Note: the PDK is modified. The flow below ran on ASAP7 with modified .lib files, in which the cells' delays, pin capacitances and power were randomly rescaled. The results are therefore not those of the original ASAP7. The other PDK files (.lef, .gds, wire RC) are unchanged.

`config.mk`:
```
export PLATFORM = asap7
export DESIGN_NAME = jk_bank_sequencer
export DESIGN_NICKNAME = d
export VERILOG_FILES = /design/src/rtl/jk_bank_sequencer.sv
export SDC_FILE = /design/constraint.sdc
export NUM_CORES = 1
export LEC_CHECK = 0
export BUFFER_PORTS_ARGS = -buffer_cell BUFx2_ASAP7_75t_R
export CAP_MARGIN = 40
export CORE_MARGIN = 1
export CORE_UTILIZATION = 61
export CORNER = TC
export CTS_BUF_LIST = BUFx8_ASAP7_75t_R
export CTS_CLUSTER_DIAMETER = 50
export DETAILED_ROUTE_END_ITERATION = 10
export GPL_TIMING_DRIVEN = 1
export PLACE_DENSITY = 0.88
export SLEW_MARGIN = 25
export SYNTH_ARGS = -nofsm -noshare
export SYNTH_HDL_FRONTEND = slang
export SYNTH_SLANG_ARGS = --single-unit
export TC_NLDM_LIB_FILES = /design/modified/asap7sc7p5t_AO_RVT_TT_nldm_211120.lib /design/modified/asap7sc7p5t_INVBUF_RVT_TT_nldm_220122.lib /design/modified/asap7sc7p5t_OA_RVT_TT_nldm_211120.lib /design/modified/asap7sc7p5t_SIMPLE_RVT_TT_nldm_211120.lib /design/modified/asap7sc7p5t_SEQ_RVT_TT_nldm_220123.lib
```
`constraint.sdc`:
```
# times in ps, capacitances in fF
create_clock -name clk_i -period 870 [get_ports clk_i]
set_clock_uncertainty 15 [all_clocks]
set_input_delay 43.5 -clock clk_i [delete_from_list [all_inputs] [get_ports clk_i]]
set_output_delay 43.5 -clock clk_i [all_outputs]
set_load 10 [all_outputs]
```
`src/rtl/jk_bank_sequencer.sv`:
```
// Command sequencer for a bank of external JK flip-flops: drives J/K from a latched
// opcode/operand and the bank's Q feedback, for one cycle or a counted run of steps.
module jk_bank_sequencer #(
    parameter int N = 4
) (
    input  logic         clk_i,
    input  logic         rst_i,
    input  logic         cmd_valid_i,
    output logic         cmd_ready_o,
    input  logic [2:0]   cmd_op_i,
    input  logic [N-1:0] cmd_arg_i,
    input  logic         abort_i,
    input  logic [N-1:0] q_i,
    output logic [N-1:0] j_o,
    output logic [N-1:0] k_o,
    output logic         busy_o,
    output logic         done_o
);

    typedef enum logic {
        S_IDLE = 1'b0,
        S_EXEC = 1'b1
    } state_t;

    localparam logic [2:0] OP_CLEAR  = 3'b001;
    localparam logic [2:0] OP_SET    = 3'b010;
    localparam logic [2:0] OP_LOAD   = 3'b011;
    localparam logic [2:0] OP_TOGGLE = 3'b100;
    localparam logic [2:0] OP_UP     = 3'b101;
    localparam logic [2:0] OP_DOWN   = 3'b110;

    localparam logic [N-1:0] CNT_ONE = N'(1);

    state_t       state_q, state_d;
    logic [2:0]   op_q, op_d;
    logic [N-1:0] arg_q, arg_d;
    logic [N-1:0] cnt_q, cnt_d;
    logic         done_q, done_d;

    // Per-bit toggle enables for counting: bit i flips when all lower bits are 1 (up) or 0 (down).
    logic [N-1:0] up_en;
    logic [N-1:0] dn_en;

    genvar gi;
    generate
        for (gi = 0; gi < N; gi++) begin : g_cnt_en
            if (gi == 0) begin : g_lsb
                assign up_en[gi] = 1'b1;
                assign dn_en[gi] = 1'b1;
            end else begin : g_upper
                assign up_en[gi] = &q_i[gi-1:0];
                assign dn_en[gi] = ~|q_i[gi-1:0];
            end
        end
    endgenerate

    always_comb begin
        state_d     = state_q;
        op_d        = op_q;
        arg_d       = arg_q;
        cnt_d       = cnt_q;
        done_d      = 1'b0;
        cmd_ready_o = 1'b0;
        busy_o      = 1'b0;
        j_o         = '0;
        k_o         = '0;

        case (state_q)
            S_IDLE: begin
                // Reset is asynchronous, so ready must also drop combinationally while it is held.
                cmd_ready_o = ~rst_i;
                if (cmd_valid_i && !rst_i) begin
                    op_d    = cmd_op_i;
                    arg_d   = cmd_arg_i;
                    state_d = S_EXEC;
                    if ((cmd_op_i == OP_UP || cmd_op_i == OP_DOWN) && cmd_arg_i != '0) begin
                        cnt_d = cmd_arg_i;
                    end else begin
                        cnt_d = CNT_ONE;
                    end
                end
            end
            S_EXEC: begin
                busy_o = 1'b1;
                if (abort_i) begin
                    state_d = S_IDLE;
                    cnt_d   = '0;
                    done_d  = 1'b1;
                end else begin
                    case (op_q)
                        OP_CLEAR:  k_o = '1;
                        OP_SET:    j_o = '1;
                        OP_LOAD: begin
                            j_o = arg_q;
                            k_o = ~arg_q;
                        end
                        OP_TOGGLE: begin
                            j_o = arg_q;
                            k_o = arg_q;
                        end
                        OP_UP: begin
                            if (arg_q != '0) begin
                                j_o = up_en;
                                k_o = up_en;
                            end
                        end
                        OP_DOWN: begin
                            if (arg_q != '0) begin
                                j_o = dn_en;
                                k_o = dn_en;
                            end
                        end
                        default: begin
                            j_o = '0;
                            k_o = '0;
                        end
                    endcase
                    cnt_d = cnt_q - CNT_ONE;
                    if (cnt_q == CNT_ONE) begin
                        state_d = S_IDLE;
                        done_d  = 1'b1;
                    end
                end
            end
            default: state_d = S_IDLE;
        endcase
    end

    always_ff @(posedge clk_i or posedge rst_i) begin
        if (rst_i) begin
            state_q <= S_IDLE;
            op_q    <= '0;
            arg_q   <= '0;
            cnt_q   <= '0;
            done_q  <= 1'b0;
        end else begin
            state_q <= state_d;
            op_q    <= op_d;
            arg_q   <= arg_d;
            cnt_q   <= cnt_d;
            done_q  <= done_d;
        end
    end

    assign done_o = done_q;

endmodule
```
`asap7_excerpts/config.mk`:
```
# From asap7/config.mk (excerpt)
# The design's config.mk overrides what is set with ?=.
export DONT_USE_CELLS          = *x1p*_ASAP7* *xp*_ASAP7*
export DONT_USE_CELLS          += SDF* ICG*
export PLACE_DENSITY ?= 0.60
export MIN_ROUTING_LAYER       ?= M2
export MIN_CLK_ROUTING_LAYER   ?= M4
export MAX_ROUTING_LAYER       ?= M7
```
`asap7_excerpts/tech.lef`:
```
# From asap7/lef/asap7_tech_1x_201209.lef (excerpt)
LAYER M2
  TYPE ROUTING ;
  DIRECTION HORIZONTAL ;
  WIDTH 0.018 ;
  PITCH 0.045 0.036 ;
END M2
LAYER M3
  TYPE ROUTING ;
  DIRECTION VERTICAL ;
  PITCH 0.036 ;
  WIDTH 0.018 ;
END M3
LAYER M4
  TYPE ROUTING ;
  DIRECTION HORIZONTAL ;
  PITCH 0.048 ;
  WIDTH 0.024 ;
END M4
LAYER M5
  TYPE ROUTING ;
  DIRECTION VERTICAL ;
  PITCH 0.048 ;
  WIDTH 0.024 ;
END M5
LAYER M6
  TYPE ROUTING ;
  DIRECTION HORIZONTAL ;
  PITCH 0.064 ;
  WIDTH 0.032 ;
END M6
LAYER M7
  TYPE ROUTING ;
  DIRECTION VERTICAL ;
  PITCH 0.064 ;
  WIDTH 0.032 ;
  TYPE ROUTING ;
  DIRECTION VERTICAL ;
END M7
# From asap7/lef/asap7sc7p5t_28_R_1x_220121a.lef (excerpt)
SITE asap7sc7p5t
  CLASS CORE ;
  SIZE 0.054 BY 0.270 ;
END asap7sc7p5t
```
`asap7_excerpts/setRC.tcl`:
```
# From asap7/setRC.tcl (excerpt)
# kohm/um and fF/um, for estimates until the routed wires are extracted.
set_layer_rc -layer M2 -resistance 4.62311E-02 -capacitance 1.84542E-01
set_layer_rc -layer M3 -resistance 3.63251E-02 -capacitance 1.53955E-01
set_layer_rc -layer M4 -resistance 2.03083E-02 -capacitance 1.89434E-01
set_layer_rc -layer M5 -resistance 1.93005E-02 -capacitance 1.71593E-01
set_layer_rc -layer M6 -resistance 1.18619E-02 -capacitance 1.76146E-01
set_layer_rc -layer M7 -resistance 1.25311E-02 -capacitance 1.47030E-01
set_wire_rc -signal -resistance 3.23151E-02 -capacitance 1.73323E-01
set_wire_rc -clock -resistance 5.13971E-02 -capacitance 1.44549E-01
```
`asap7_excerpts/modified/cells.lib`:
```
/* Modified .lib (not the original ASAP7 values) */
/* An excerpt, not the whole library; the values are the modified ones that the flow read. Cells:
   for some kinds of gate, the type with the most instances after synthesis (run 1). Some cells of
   the worst setup path after synthesis (run 1) are included. Delay tables are given for some arcs
   of that path, cut to the rows and columns near its slews and loads. Further tables are examples,
   with their first few index points only. Units and nominal conditions, the same in each file, are
   given once. Everything else is left out. */
/* /design/modified/asap7sc7p5t_AO_RVT_TT_nldm_211120.lib (modified) */
library (asap7sc7p5t_AO_RVT_TT_nldm_211120) {
  delay_model : table_lookup;
  capacitive_load_unit (1,ff);
  leakage_power_unit : "1pW";
  time_unit : "1ps";
  voltage_unit : "1V";
  nom_voltage : 0.7;
  lu_table_template (delay_template_7x7_x1) {
    variable_1 : input_net_transition;
    variable_2 : total_output_net_capacitance;
  }
  power_lut_template (power_template_7x7_x1) {
    variable_1 : input_transition_time;
    variable_2 : total_output_net_capacitance;
  }
  cell (AO21x1_ASAP7_75t_R) {
    area : 0.08748;
    leakage_power () {
      value : 95.8531;
    }
    pin (Y) {
      direction : output;
      function : "(A1 * A2) + (B)";
      timing () {
        related_pin : "A1";
        timing_sense : positive_unate;
        timing_type : combinational;
        cell_rise (delay_template_7x7_x1) {
          index_1 ("5, 10");
          index_2 ("0.72, 1.44");
          values ( \
            "17.5016, 20.9368", \
            "18.6646, 22.098" \
          );
        }
      }
      internal_power () {
        related_pin : "B";
        when : "(!A1 * !A2)";
        rise_power (power_template_7x7_x1) {
          index_1 ("5, 10, 20");
          index_2 ("0.72, 1.44");
          values ( \
            "0.0808576, 0.0841008", \
            "0.0775296, 0.0805896", \
            "0.0742688, 0.0768478" \
          );
        }
      }
    }
    pin (A1) {
      direction : input;
      capacitance : 0.428139;
    }
    pin (A2) {
      direction : input;
      capacitance : 0.438915;
    }
    pin (B) {
      direction : input;
      capacitance : 0.439467;
    }
  }
}
/* /design/modified/asap7sc7p5t_INVBUF_RVT_TT_nldm_220122.lib (modified) */
library (asap7sc7p5t_INVBUF_RVT_TT_nldm_211120) {
  lu_table_template (delay_template_7x7_x1) {
    variable_1 : input_net_transition;
    variable_2 : total_output_net_capacitance;
  }
  cell (BUFx2_ASAP7_75t_R) {
    area : 0.0729;
    leakage_power () {
      value : 95.4982;
    }
    pin (Y) {
      direction : output;
      function : "A";
    }
    pin (A) {
      direction : input;
      capacitance : 0.443452;
    }
  }
  cell (BUFx6f_ASAP7_75t_R) {
    area : 0.1458;
    pin (Y) {
      direction : output;
      function : "A";
      timing () {
        related_pin : "A";
        timing_sense : positive_unate;
        timing_type : combinational;
        cell_rise (delay_template_7x7_x1) {
          index_1 ("20, 40");
          index_2 ("2.88, 5.76, 11.52");
          values ( \
            "34.7169, 38.9527, 46.4167", \
            "43.4901, 47.8556, 55.4016" \
          );
        }
        cell_fall (delay_template_7x7_x1) {
          index_1 ("20, 40");
          index_2 ("5.76, 11.52, 23.04");
          values ( \
            "41.3229, 47.9542, 59.7559", \
            "52.1, 58.9618, 70.8602" \
          );
        }
      }
    }
    pin (A) {
      direction : input;
      capacitance : 0.998382;
    }
  }
  cell (INVx1_ASAP7_75t_R) {
    area : 0.04374;
    leakage_power () {
      value : 38.3691;
    }
    pin (Y) {
      direction : output;
      function : "!A";
      timing () {
        related_pin : "A";
        timing_sense : negative_unate;
        timing_type : combinational;
        cell_rise (delay_template_7x7_x1) {
          index_1 ("5, 10");
          index_2 ("0.72, 1.44, 2.88");
          values ( \
            "11.8112, 16.8285, 26.6341", \
            "14.8759, 19.8632, 29.6051" \
          );
        }
      }
    }
    pin (A) {
      direction : input;
      capacitance : 0.440149;
    }
  }
}
/* /design/modified/asap7sc7p5t_OA_RVT_TT_nldm_211120.lib (modified) */
library (asap7sc7p5t_OA_RVT_TT_nldm_211120) {
  lu_table_template (delay_template_7x7_x1) {
    variable_1 : input_net_transition;
    variable_2 : total_output_net_capacitance;
  }
  power_lut_template (power_template_7x7_x1) {
    variable_1 : input_transition_time;
    variable_2 : total_output_net_capacitance;
  }
  cell (OA211x2_ASAP7_75t_R) {
    area : 0.11664;
    pin (Y) {
      direction : output;
      function : "(A1 * B * C) + (A2 * B * C)";
      timing () {
        related_pin : "A2";
        timing_sense : positive_unate;
        timing_type : combinational;
        cell_fall (delay_template_7x7_x1) {
          index_1 ("20, 40");
          index_2 ("1.44, 2.88");
          values ( \
            "62.2807, 69.161", \
            "73.87, 80.665" \
          );
        }
      }
    }
    pin (A1) {
      direction : input;
      capacitance : 0.414878;
    }
    pin (A2) {
      direction : input;
      capacitance : 0.439372;
    }
    pin (B) {
      direction : input;
      capacitance : 0.33474;
    }
    pin (C) {
      direction : input;
      capacitance : 0.343786;
    }
  }
  cell (OA21x2_ASAP7_75t_R) {
    area : 0.10206;
    leakage_power () {
      value : 135.145;
    }
    pin (Y) {
      direction : output;
      function : "(A1 * B) + (A2 * B)";
      internal_power () {
        related_pin : "B";
        when : "(!A1 * A2)";
        rise_power (power_template_7x7_x1) {
          index_1 ("5, 10");
          index_2 ("1.44, 2.88, 5.76");
          values ( \
            "0.187079, 0.196119, 0.205292", \
            "0.183091, 0.191859, 0.201265" \
          );
        }
      }
    }
    pin (A1) {
      direction : input;
      capacitance : 0.471481;
    }
    pin (A2) {
      direction : input;
      capacitance : 0.497157;
    }
    pin (B) {
      direction : input;
      capacitance : 0.486756;
    }
  }
}
/* /design/modified/asap7sc7p5t_SIMPLE_RVT_TT_nldm_211120.lib (modified) */
library (asap7sc7p5t_SIMPLE_RVT_TT_nldm_211120) {
  lu_table_template (delay_template_7x7_x1) {
    variable_1 : input_net_transition;
    variable_2 : total_output_net_capacitance;
  }
  cell (AND2x2_ASAP7_75t_R) {
    area : 0.08748;
    leakage_power () {
      value : 124.322;
    }
    pin (Y) {
      direction : output;
      function : "(A * B)";
    }
    pin (A) {
      direction : input;
      capacitance : 0.391494;
    }
    pin (B) {
      direction : input;
      capacitance : 0.426321;
    }
  }
  cell (AND4x1_ASAP7_75t_R) {
    area : 0.10206;
    pin (Y) {
      direction : output;
      function : "(A * B * C * D)";
      timing () {
        related_pin : "B";
        timing_sense : positive_unate;
        timing_type : combinational;
        cell_rise (delay_template_7x7_x1) {
          index_1 ("40, 80");
          index_2 ("0.72, 1.44");
          values ( \
            "40.9807, 45.8036", \
            "48.3474, 53.2839" \
          );
        }
      }
    }
    pin (A) {
      direction : input;
      capacitance : 0.481642;
    }
    pin (B) {
      direction : input;
      capacitance : 0.447542;
    }
    pin (C) {
      direction : input;
      capacitance : 0.444936;
    }
    pin (D) {
      direction : input;
      capacitance : 0.459901;
    }
  }
  cell (NAND2x1_ASAP7_75t_R) {
    area : 0.08748;
    leakage_power () {
      value : 62.9525;
    }
    pin (Y) {
      direction : output;
      function : "(!A) + (!B)";
      timing () {
        related_pin : "B";
        timing_sense : negative_unate;
        timing_type : combinational;
        cell_fall (delay_template_7x7_x1) {
          index_1 ("10, 20");
          index_2 ("0.72, 1.44");
          values ( \
            "10.994, 13.8706", \
            "13.7913, 17.6969" \
          );
        }
      }
    }
    pin (A) {
      direction : input;
      capacitance : 0.990183;
    }
    pin (B) {
      direction : input;
      capacitance : 0.990331;
    }
  }
  cell (NOR2x1_ASAP7_75t_R) {
    area : 0.08748;
    leakage_power () {
      value : 33.6457;
    }
    pin (Y) {
      direction : output;
      function : "(!A * !B)";
      timing () {
        related_pin : "A";
        timing_sense : negative_unate;
        timing_type : combinational;
        cell_rise (delay_template_7x7_x1) {
          index_1 ("5, 10");
          index_2 ("0.72, 1.44, 2.88");
          values ( \
            "14.434, 18.7974, 27.3933", \
            "16.7724, 21.1703, 29.8108" \
          );
        }
      }
    }
    pin (A) {
      direction : input;
      capacitance : 0.871183;
    }
    pin (B) {
      direction : input;
      capacitance : 0.884947;
    }
  }
  cell (OR3x1_ASAP7_75t_R) {
    area : 0.08748;
    leakage_power () {
      value : 63.2234;
    }
    pin (Y) {
      direction : output;
      function : "(A) + (B) + (C)";
      timing () {
        related_pin : "A";
        timing_sense : positive_unate;
        timing_type : combinational;
        cell_rise (delay_template_7x7_x1) {
          index_1 ("5, 10");
          index_2 ("0.72, 1.44");
          values ( \
            "12.6395, 15.5467", \
            "14.2314, 17.1332" \
          );
        }
      }
    }
    pin (A) {
      direction : input;
      capacitance : 0.396311;
    }
    pin (B) {
      direction : input;
      capacitance : 0.370552;
    }
    pin (C) {
      direction : input;
      capacitance : 0.370743;
    }
  }
  cell (TIEHIx1_ASAP7_75t_R) {
    area : 0.04374;
    leakage_power () {
      value : 0.36827;
    }
    pin (H) {
      direction : output;
      function : "1";
    }
  }
  cell (XOR2x2_ASAP7_75t_R) {
    area : 0.16038;
    leakage_power () {
      value : 114.862;
    }
    pin (Y) {
      direction : output;
      function : "(A * !B) + (!A * B)";
      timing () {
        related_pin : "A";
        timing_sense : positive_unate;
        timing_type : combinational;
        when : "!B";
        cell_rise (delay_template_7x7_x1) {
          index_1 ("5, 10, 20");
          index_2 ("1.44, 2.88, 5.76");
          values ( \
            "37.8516, 44.2711, 55.273", \
            "39.8338, 46.2489, 57.2506", \
            "43.5092, 49.8944, 60.8577" \
          );
        }
      }
    }
    pin (A) {
      direction : input;
      capacitance : 0.653794;
    }
    pin (B) {
      direction : input;
      capacitance : 0.690142;
    }
  }
}
/* /design/modified/asap7sc7p5t_SEQ_RVT_TT_nldm_220123.lib (modified) */
library (asap7sc7p5t_SEQ_RVT_TT_nldm_220123) {
  lu_table_template (delay_template_7x7) {
    variable_1 : input_net_transition;
    variable_2 : total_output_net_capacitance;
  }
  power_lut_template (passive_power_template_7x1) {
    variable_1 : input_transition_time;
  }
  cell (DFFASRHQNx1_ASAP7_75t_R) {
    area : 0.37908;
    leakage_power () {
      value : 173.133;
    }
    pin (QN) {
      direction : output;
      function : "IQN";
      timing () {
        related_pin : "CLK";
        timing_sense : non_unate;
        timing_type : rising_edge;
        cell_rise (delay_template_7x7) {
          index_1 ("5, 10");
          index_2 ("1.44, 2.88, 5.76");
          values ( \
            "58.1668, 66.9516, 81.482", \
            "59.9415, 68.7323, 83.2636" \
          );
        }
      }
    }
    pin (CLK) {
      direction : input;
      capacitance : 0.337916;
      internal_power () {
        when : "(!D * !RESETN * !SETN * !QN)";
        rise_power (passive_power_template_7x1) {
          index_1 ("5, 10");
          values ( \
            "0.408531, 0.404085" \
          );
        }
      }
    }
    pin (D) {
      direction : input;
      capacitance : 0.410026;
    }
    pin (RESETN) {
      direction : input;
      capacitance : 0.540047;
    }
    pin (SETN) {
      direction : input;
      capacitance : 0.787999;
    }
    ff (IQN,IQNN) {
      clear : "!SETN";
      clocked_on : "CLK";
      next_state : "!D";
      preset : "!RESETN";
    }
  }
}
```
Results with the modified .lib:
**Use of the excerpt's cells after synthesis (run 1)**

Cells by type:

| cell type | number | area (sq um) |
|---|---|---|
| OA21x2 | 18 | 1.837 |
| INVx1 | 15 | 0.656 |
| AO21x1 | 14 | 1.225 |
| DFFASRHQNx1 | 13 | 4.928 |
| NAND2x1 | 12 | 1.050 |
| OA211x2 | 6 | 0.700 |
| OR3x1 | 6 | 0.525 |
| BUFx2 | 6 | 0.437 |
| AND2x2 | 4 | 0.350 |
| BUFx6f | 3 | 0.437 |
| AND4x1 | 3 | 0.306 |
| NOR2x1 | 2 | 0.175 |
| XOR2x2 | 1 | 0.160 |
| TIEHIx1 | 1 | 0.044 |
| types not in the excerpt (14) | 32 | 3.441 |
| total | 136 | 16.271 |

**Worst setup path after synthesis (run 1), arc by arc**

Ideal clock, no wire load.

- Path type: reg2out
- Clock arrival at the launching flip-flop: 0.0 ps

Arcs:

| cell type | pins | edge in and out | input slew (ps) | load (fF) | arc delay (ps) | output arrival (ps) |
|---|---|---|---|---|---|---|
| DFFASRHQNx1 | CLK to QN | rise to rise | 0.0 | 3.67 | 69.2 | 69.2 |
| AND4x1 | B to Y | rise to rise | 47.3 | 1.00 | 44.2 | 113.3 |
| BUFx6f | A to Y | rise to rise | 20.4 | 4.15 | 36.8 | 150.1 |
| NAND2x1 | B to Y | rise to fall | 18.8 | 0.33 | 11.4 | 161.5 |
| OA211x2 | B to Y | fall to fall | 13.5 | 0.44 | 61.3 | 222.7 |
| OA211x2 | A2 to Y | fall to fall | 21.2 | 1.00 | 60.9 | 283.6 |
| BUFx6f | A to Y | fall to fall | 24.9 | 10.00 | 48.9 | 332.5 |

- Arrival: 332.5 ps
- Required time: 811.5 ps
- Path slack: 479.0 ps

Results with the modified .lib:
==> metrics, run 1 <==
hold depth 2; boundary pin count 26; most common cell after layout, fill and taps aside BUFx2; CTS Buffer Depth 2; Post-CTS Setup Bufs 0; Clock power frac 0.123; Vias/cell 6.56; vias in the first global route 1263; H-tree levels 1; Inserted Clock Buffers 3; Post-Syn Area 16.3 um^2; Slew HR 0.491; Die X-Extent 7.16 um; post-place setup slack 401 ps; Critical Path Fanout Max 13; die area 51.3 um^2; CP Capture Type primary output; Fin Setup TNS 0 ps; Synth Register Bits 13; Compound-Gate Fraction of Synth Area 0.344; routed len/inst 1.55 um; Overall Power 0.169 mW; gr usage total 0.0774; fin crit period 556 ps; Final HPWL DP 248 um; critical path startpoint op_q[0]; first-pass GRT wire length 517 um; setup violators final 0; Simple-Gate Fraction of Synth Area 0.222; initial core utilization 0.653; clock sinks 13; flop2flop setup slack 575 ps; worst skew pair latency 78 ps; DRC violations left 0; worst hold path class in -> reg; xor/xnor cell area share of the yosys netlist 0.00986; FF-to-FF End op_q[1]; RSZ-0062 raised after global routing false; vias 1312; Core Util, Final 0.763; Async S/R FF share, synth 1.00; combinational power share 0.509; status complete, no violations; sequential share of power 0.368; nets 180; adder-cell share of the synthesized area 0; CTS clk-pin slew, worst paths 19 ps; peak supply drop 3.83 mV; share of cells above drive strength 1 0.390; area of the core 24.9 um^2; Seq/Total Area, Yosys 0.303; Finished Cell Area 19.0 um^2; Initial DRC Count 33; Resized Gates After CTS 0; DP Area 18.5 um^2; CP Launch Type flip-flop; crit path DAT 498 ps; total routed wirelength 309 um; P_int 0.106 mW; CP endpoint k_o[3]; fmax 1800 MHz; Final Cycle Share 0.639; Psw 0.0630 mW; post-route ant nets 0; Overflow after GRT 0; switching part of the total 0.373; 1st-pass router iterations 3; Lkg Pwr 9.80 nW; Distinct cells, synth 28; FP Rows 18; Die Y 7.16 um; Critical Path RT 812 ps; Synth Warn # 1; Hold Vio Cnt, Final 0; most frequent cells in the layout BUFx2 (24), OA21x2 (18), INVx1 (16); Most used DFF post-synth DFFASRHQNx1; max cap viols 0; PortBufs 24; Final GP Congestion 0.523; ant diodes 0; root buffer cell BUFx8; CTS tree built; Max Slew Vio Count 0; cells after synthesis 136; main combinational cell family by area after synthesis compound AO/OA/AOI/OAI gates; cells on worst reg2reg path 4; WS Path Type reg -> out; hold_buf cts 0; pin count of the biggest net entering global routing 16; P per Cell Area 8860 nW/um^2; Worst Max-Slew Pin Slew 163 ps; Avg Cell Area, Syn 0.120 um^2; setup ws final 314 ps; P&R area growth vs syn 16.9%; RR Startpoint state_q
-- layout make-up --
| class | count | area [um^2] |
|---|---|---|
| fillers | 148 | 5.90 |
| flip-flops and latches | 13 | 4.93 |
| tie cells | 13 | 0.569 |
| clock inverters | 1 | 0.0437 |
| clock buffers | 3 | 0.525 |
| multi-input cells | 93 | 9.37 |
| well taps | 36 | 1.05 |
| inverters | 17 | 0.787 |
| repair buffers | 24 | 1.75 |
-- kinds of logic (layout without fill, tap and decap cells) --
logic type,count (synthesis),after routing
AOI/OAI and AO/OA,52,52
buffers and inverters,29,45
DFF,13,13
xor gates and xnor gates,1,1
other,1,13
and+or+nand+nor,40,40
-- layer usage --
layer / GRT usage / wire length (um) / vias up / share of wire
M5: 0.0270 / 15 / 0 / 0.049
M3: 0.157 / 157 / 93 / 0.51
M1: - / - / 514 / -
M4: 0.0323 / 38 / 15 / 0.12
M7: 0 / 0 / - / 0
M2: 0.163 / 97 / 690 / 0.31
M6: 0 / 0 / 0 / 0
-- worst max-delay path: stages (launching register included) --
cell and delay, ps:
DFFASRHQNx1 98, INVx1 77, OR5x1 34, AOI211x1 25, OA21x2 56, OA211x2 57, BUFx2 72
-- state kept, by name, indices dropped and copies added (netlist names) --
register	flops
cnt_q	4
done_o	1
state_q	1
op_q	3
arg_q	4
-- worst min-delay path by stage --
stage	start	to	slack (ps)
after floorplan	rst_i	arg_q[0]	43
after global placement	cnt_q[2]	cnt_q[2]	64
after detailed placement	cnt_q[2]	cnt_q[2]	67
after CTS	cmd_op_i[0]	op_q[0]	5
after global routing	cmd_op_i[0]	op_q[0]	4
final	cmd_op_i[0]	op_q[0]	5
-- power groups by stage --
| stage | clock (mW) | sequential (mW) | combinational [mW] |
|---|---|---|---|
| after floorplan | 0 | 0.0545 | 0.0887 |
| after global placement | 0 | 0.0622 | 0.0837 |
| after detailed placement | 0 | 0.0626 | 0.0856 |
| after CTS | 0.0210 | 0.0618 | 0.0857 |
| after global routing | 0.0218 | 0.0630 | 0.0896 |
| final | 0.0208 | 0.0620 | 0.0858 |
-- cells in the mapped netlist, types with 4 or more instances --
cell type | instances | area share
AND2x2 | 4 | 0.022
AND3x1 | 4 | 0.022
BUFx2 | 6 | 0.027
OA211x2 | 6 | 0.043
DFFASRHQNx1 | 13 | 0.30
OA21x2 | 18 | 0.11
NAND2x1 | 12 | 0.065
AOI21x1 | 5 | 0.036
OR2x2 | 5 | 0.027
OR3x1 | 6 | 0.032
AO21x1 | 14 | 0.075
INVx1 | 15 | 0.040
-- per-stage QoR --
stage	hold WS, ps	instances
floorplan	43.4	148
global placement	64.0	196
detailed placement	66.8	196
CTS	5.06	200
global route	4.43	200
finish	5.40	200
Power figures use the tool's default switching activity.
==> run 2: changes to the inputs <==
--- a/config.mk
+++ b/config.mk
@@ -5,16 +5,17 @@
 export SDC_FILE = /design/constraint.sdc
 export NUM_CORES = 1
 export LEC_CHECK = 0
+export ABC_AREA = 1
 export BUFFER_PORTS_ARGS = -buffer_cell BUFx2_ASAP7_75t_R
 export CAP_MARGIN = 40
 export CORE_MARGIN = 1
-export CORE_UTILIZATION = 61
+export CORE_UTILIZATION = 57
 export CORNER = TC
 export CTS_BUF_LIST = BUFx8_ASAP7_75t_R
 export CTS_CLUSTER_DIAMETER = 50
 export DETAILED_ROUTE_END_ITERATION = 10
 export GPL_TIMING_DRIVEN = 1
-export PLACE_DENSITY = 0.88
+export PLACE_DENSITY = 0.83
 export SLEW_MARGIN = 25
 export SYNTH_ARGS = -nofsm -noshare
 export SYNTH_HDL_FRONTEND = slang
==> constraint.sdc (replaced) <==
# times in ps, capacitances in fF
create_clock -name clk_i -period 525 [get_ports clk_i]
set_clock_uncertainty 15 [all_clocks]
set_input_delay 26.25 -clock clk_i [delete_from_list [all_inputs] [get_ports clk_i]]
set_output_delay 26.25 -clock clk_i [all_outputs]
set_load 10 [all_outputs]
Results with the modified .lib:
==> run 2 against run 1 <==
  * First-iteration DRC count decreased by 24%
  * Non-clock buffer count is 10 higher
  * Setup slack lost 250 ps
  * Final cell count up 13%
  * Global-route usage down 0.41 points
  * Sequential share of layout area down 2.6 points
  * Synthesized cell count increased by 5.1%
  * Sequential power rose by 50%
  * Critical path type unchanged
==> metrics, run 2 <==
crit-path cells INVx2 -> AND3x1 -> INVx1 -> AOI21x1 -> INVx2 -> AOI21x1 -> BUFx2 (was INVx1 -> OR5x1 -> AOI211x1 -> OA21x2 -> OA211x2 -> BUFx2); nets 202 (was 180); H-tree levels 1 (unchanged); Multi-input gate area 10.0 um^2 (was 9.37 um^2); CP Capture Type primary output (unchanged); most frequent cells in the layout AOI21x1 (37), BUFx2 (34), INVx1 (23) (was BUFx2 (24), OA21x2 (18), INVx1 (16)); crit-path max cell delay 73 ps (was 98 ps); pin count of the biggest net entering global routing 17 (was 16); Final HPWL DP 257 um (was 248 um); vias 1319 (was 1312); post-place setup slack 150 ps (was 401 ps); Final GP Congestion 0.516 (was 0.523); filler cell count 142 (was 148); count leader, synth AOI21x1 (was OA21x2); Overflow after GRT 0 (unchanged); Finished Cell Area 21.2 um^2 (was 19.0 um^2); RSZ-0062 raised after global routing false (unchanged); cells after synthesis 143 (was 136); flop2flop setup slack 255 ps (was 575 ps); Initial DRC Count 25 (was 33); initial core utilization 0.589 (was 0.653); wl on M2 112 um (was 97 um); biggest regs arg_q x4, cnt_q x4, op_q x3 (unchanged); total routed wirelength 311 um (was 309 um); first-pass GRT wire length 546 um (was 517 um); share of cells above drive strength 1 0.349 (was 0.390); Hold Vio Cnt, Final 0 (unchanged); Inserted Clock Buffers 3 (unchanged); CTS clk-pin slew, worst paths 19 ps (about the same); worst hold path class in -> reg (unchanged); root buffer cell BUFx8 (unchanged); Critical Path Fanout Max 9 (was 13); P&R area growth vs syn 22.2% (was 16.9%); DRC violations left 0 (unchanged); Placed Cells 212 (was 196); most common cell after layout, fill and taps aside AOI21x1 (was BUFx2); Post-CTS Setup Bufs 0 (unchanged); die area 56.5 um^2 (was 51.3 um^2); CTS tree built (unchanged); max cap viols 0 (unchanged); worst skew pair latency 77 ps (was 78 ps); Synth Warn # 1 (unchanged); cells on worst reg2reg path 5 (was 4); Reg area 4.93 um^2 (unchanged); CP top delay family buffers and inverters (unchanged); crit path DAT 420 ps (was 498 ps); Distinct cells, synth 23 (was 28); fmax 2170 MHz; clock sinks 13 (unchanged); CTS Buffer Depth 2 (unchanged); post-route ant nets 0 (unchanged); FF-to-FF End cnt_q[3] (was op_q[1]); Final Cycle Share 0.878; gr usage total 0.0734 (was 0.0774); Max Slew Vio Count 0 (unchanged); setup ws final 63.9 ps (was 314 ps); most frequent cells after synthesis AOI21x1 (37), INVx1 (22), AND2x2 (14) (was OA21x2 (18), INVx1 (15), AO21x1 (14)); area of the core 29.5 um^2 (was 24.9 um^2); Most used DFF post-synth DFFASRHQNx1 (unchanged); Avg Cell Area, Syn 0.121 um^2 (was 0.120 um^2); CP Launch Type flip-flop (unchanged); Yosys top cell by area DFFASRHQNx1 (unchanged); FP Rows 20 (was 18); routed len/inst 1.38 um (was 1.55 um); Die Y 7.51 um (was 7.16 um); Critical Path RT 484 ps (was 812 ps); P per Cell Area 13000 nW/um^2 (was 8860 nW/um^2); status complete, no violations (unchanged); ant diodes 0 (unchanged); fin crit period 461 ps; Vias/cell 5.84 (was 6.56); boundary pin count 26 (unchanged); M3 wire length 164 um (was 157 um); Slew HR 0.718 (was 0.491); setup violators final 0 (unchanged); RR Startpoint state_q (unchanged); Async S/R FF share, synth 1.00 (unchanged); Fin Setup TNS 0 ps (unchanged); peak supply drop 6.70 mV (was 3.83 mV); 1st-pass router iterations 2 (was 3); hold depth 3 (was 2); WL M4 26 um (was 38 um); Area contributors post-synth DFFASRHQNx1 (28%), AOI21x1 (25%), AND2x2 (7.1%) (was DFFASRHQNx1 (30%), OA21x2 (11%), AO21x1 (7.5%)); PortBufs 24 (unchanged); DP Area 19.9 um^2 (was 18.5 um^2); final non-filler cell total 226 (was 200); Worst Max-Slew Pin Slew 90.1 ps (was 163 ps); post-synth top area share 0.284 (was 0.303); crit path max-delay cell type DFFASRHQNx1 (unchanged); Lkg Pwr 10.1 nW (was 9.80 nW); vias in the first global route 1310 (was 1263); Hold Crit Endpoint op_q[1] (was op_q[0]); Synth Register Bits 13 (unchanged); worst hold start cmd_op_i[1] (was cmd_op_i[0]); Post-Syn Area 17.3 um^2 (was 16.3 um^2); WS Path Type reg -> out (unchanged); Seq/Total Area, Yosys 0.284 (was 0.303); WP buf/inv 4 (was 2); Die X-Extent 7.51 um (was 7.16 um)
-- run 2: cell types whose count changed after synthesis, sizes merged, moves of 7 or more --
cell,previous run,this run
INV,17,29
AND2,4,14
AOI21,5,37
NOR2,2,9
OA21,18,1
AO21,14,4
-- run 2: repair_timing --
action | 4_1_cts | 5_1_grt
gates resized for setup | 0 | 0
endpoints found under the setup margin | 0 | 0
hold buffers | 9 | 1
endpoints found under the hold margin | 23 | 1
-- run 2: worst min-delay path, cell delays in order --
cell,delay [ps]
BUFx2,26
BUFx2,35
AO21x1,22
-- run 2: cell type report --
cell class / count / share of cell area
clock buffer: 3 / 0.0248
timing repair buffer: 34 / 0.117
multi-input combinational: 93 / 0.473
tie: 13 / 0.0268
sequential: 13 / 0.233
clock inverter: 1 / 0.00206
inverter: 29 / 0.0688
tap: 40 / 0.0551
-- run 2: report_power, final --
part	internal [mW]	switching, mW	leakage [nW]
registers	0.0767	0.0160	1.34
logic	0.0569	0.0914	8.29
clock network	0.0266	0.00796	0.521
-- run 2: metal layers --
metal	track usage	up-vias	share of wire
M1	-	536	-
M2	0.145	702	0.36
M3	0.162	65	0.53
M4	0.0244	16	0.084
M5	0.0242	0	0.029
M6	0	0	0
M7	0	-	0
-- run 2: kinds of logic after synthesis --
| family | synth area share |
|---|---|
| xor+xnor | 0.0278 |
| compound gates | 0.347 |
| simple gates | 0.203 |
| buf+inv | 0.135 |
| other cells | 0.00252 |
| flops | 0.284 |
-- run 2: metrics by stage --
step                      hold WS (ps)  total power [mW]  utilization
after floorplan                   9.51             0.235            -
after global placement            51.3             0.235        0.675
after detailed placement          51.7             0.239        0.675
after CTS                        0.330             0.276        0.717
after global routing             0.948             0.286        0.719
final                             1.80             0.276        0.719
-- run 2: worst max-delay path by stage --
stage	from	cells after the start	to
final	op_q[1]	7	j_o[2]
after global routing	op_q[1]	7	j_o[1]
after CTS	op_q[1]	7	j_o[2]
after detailed placement	op_q[1]	7	j_o[2]
after global placement	op_q[1]	7	j_o[0]
after floorplan	op_q[1]	6	j_o[0]
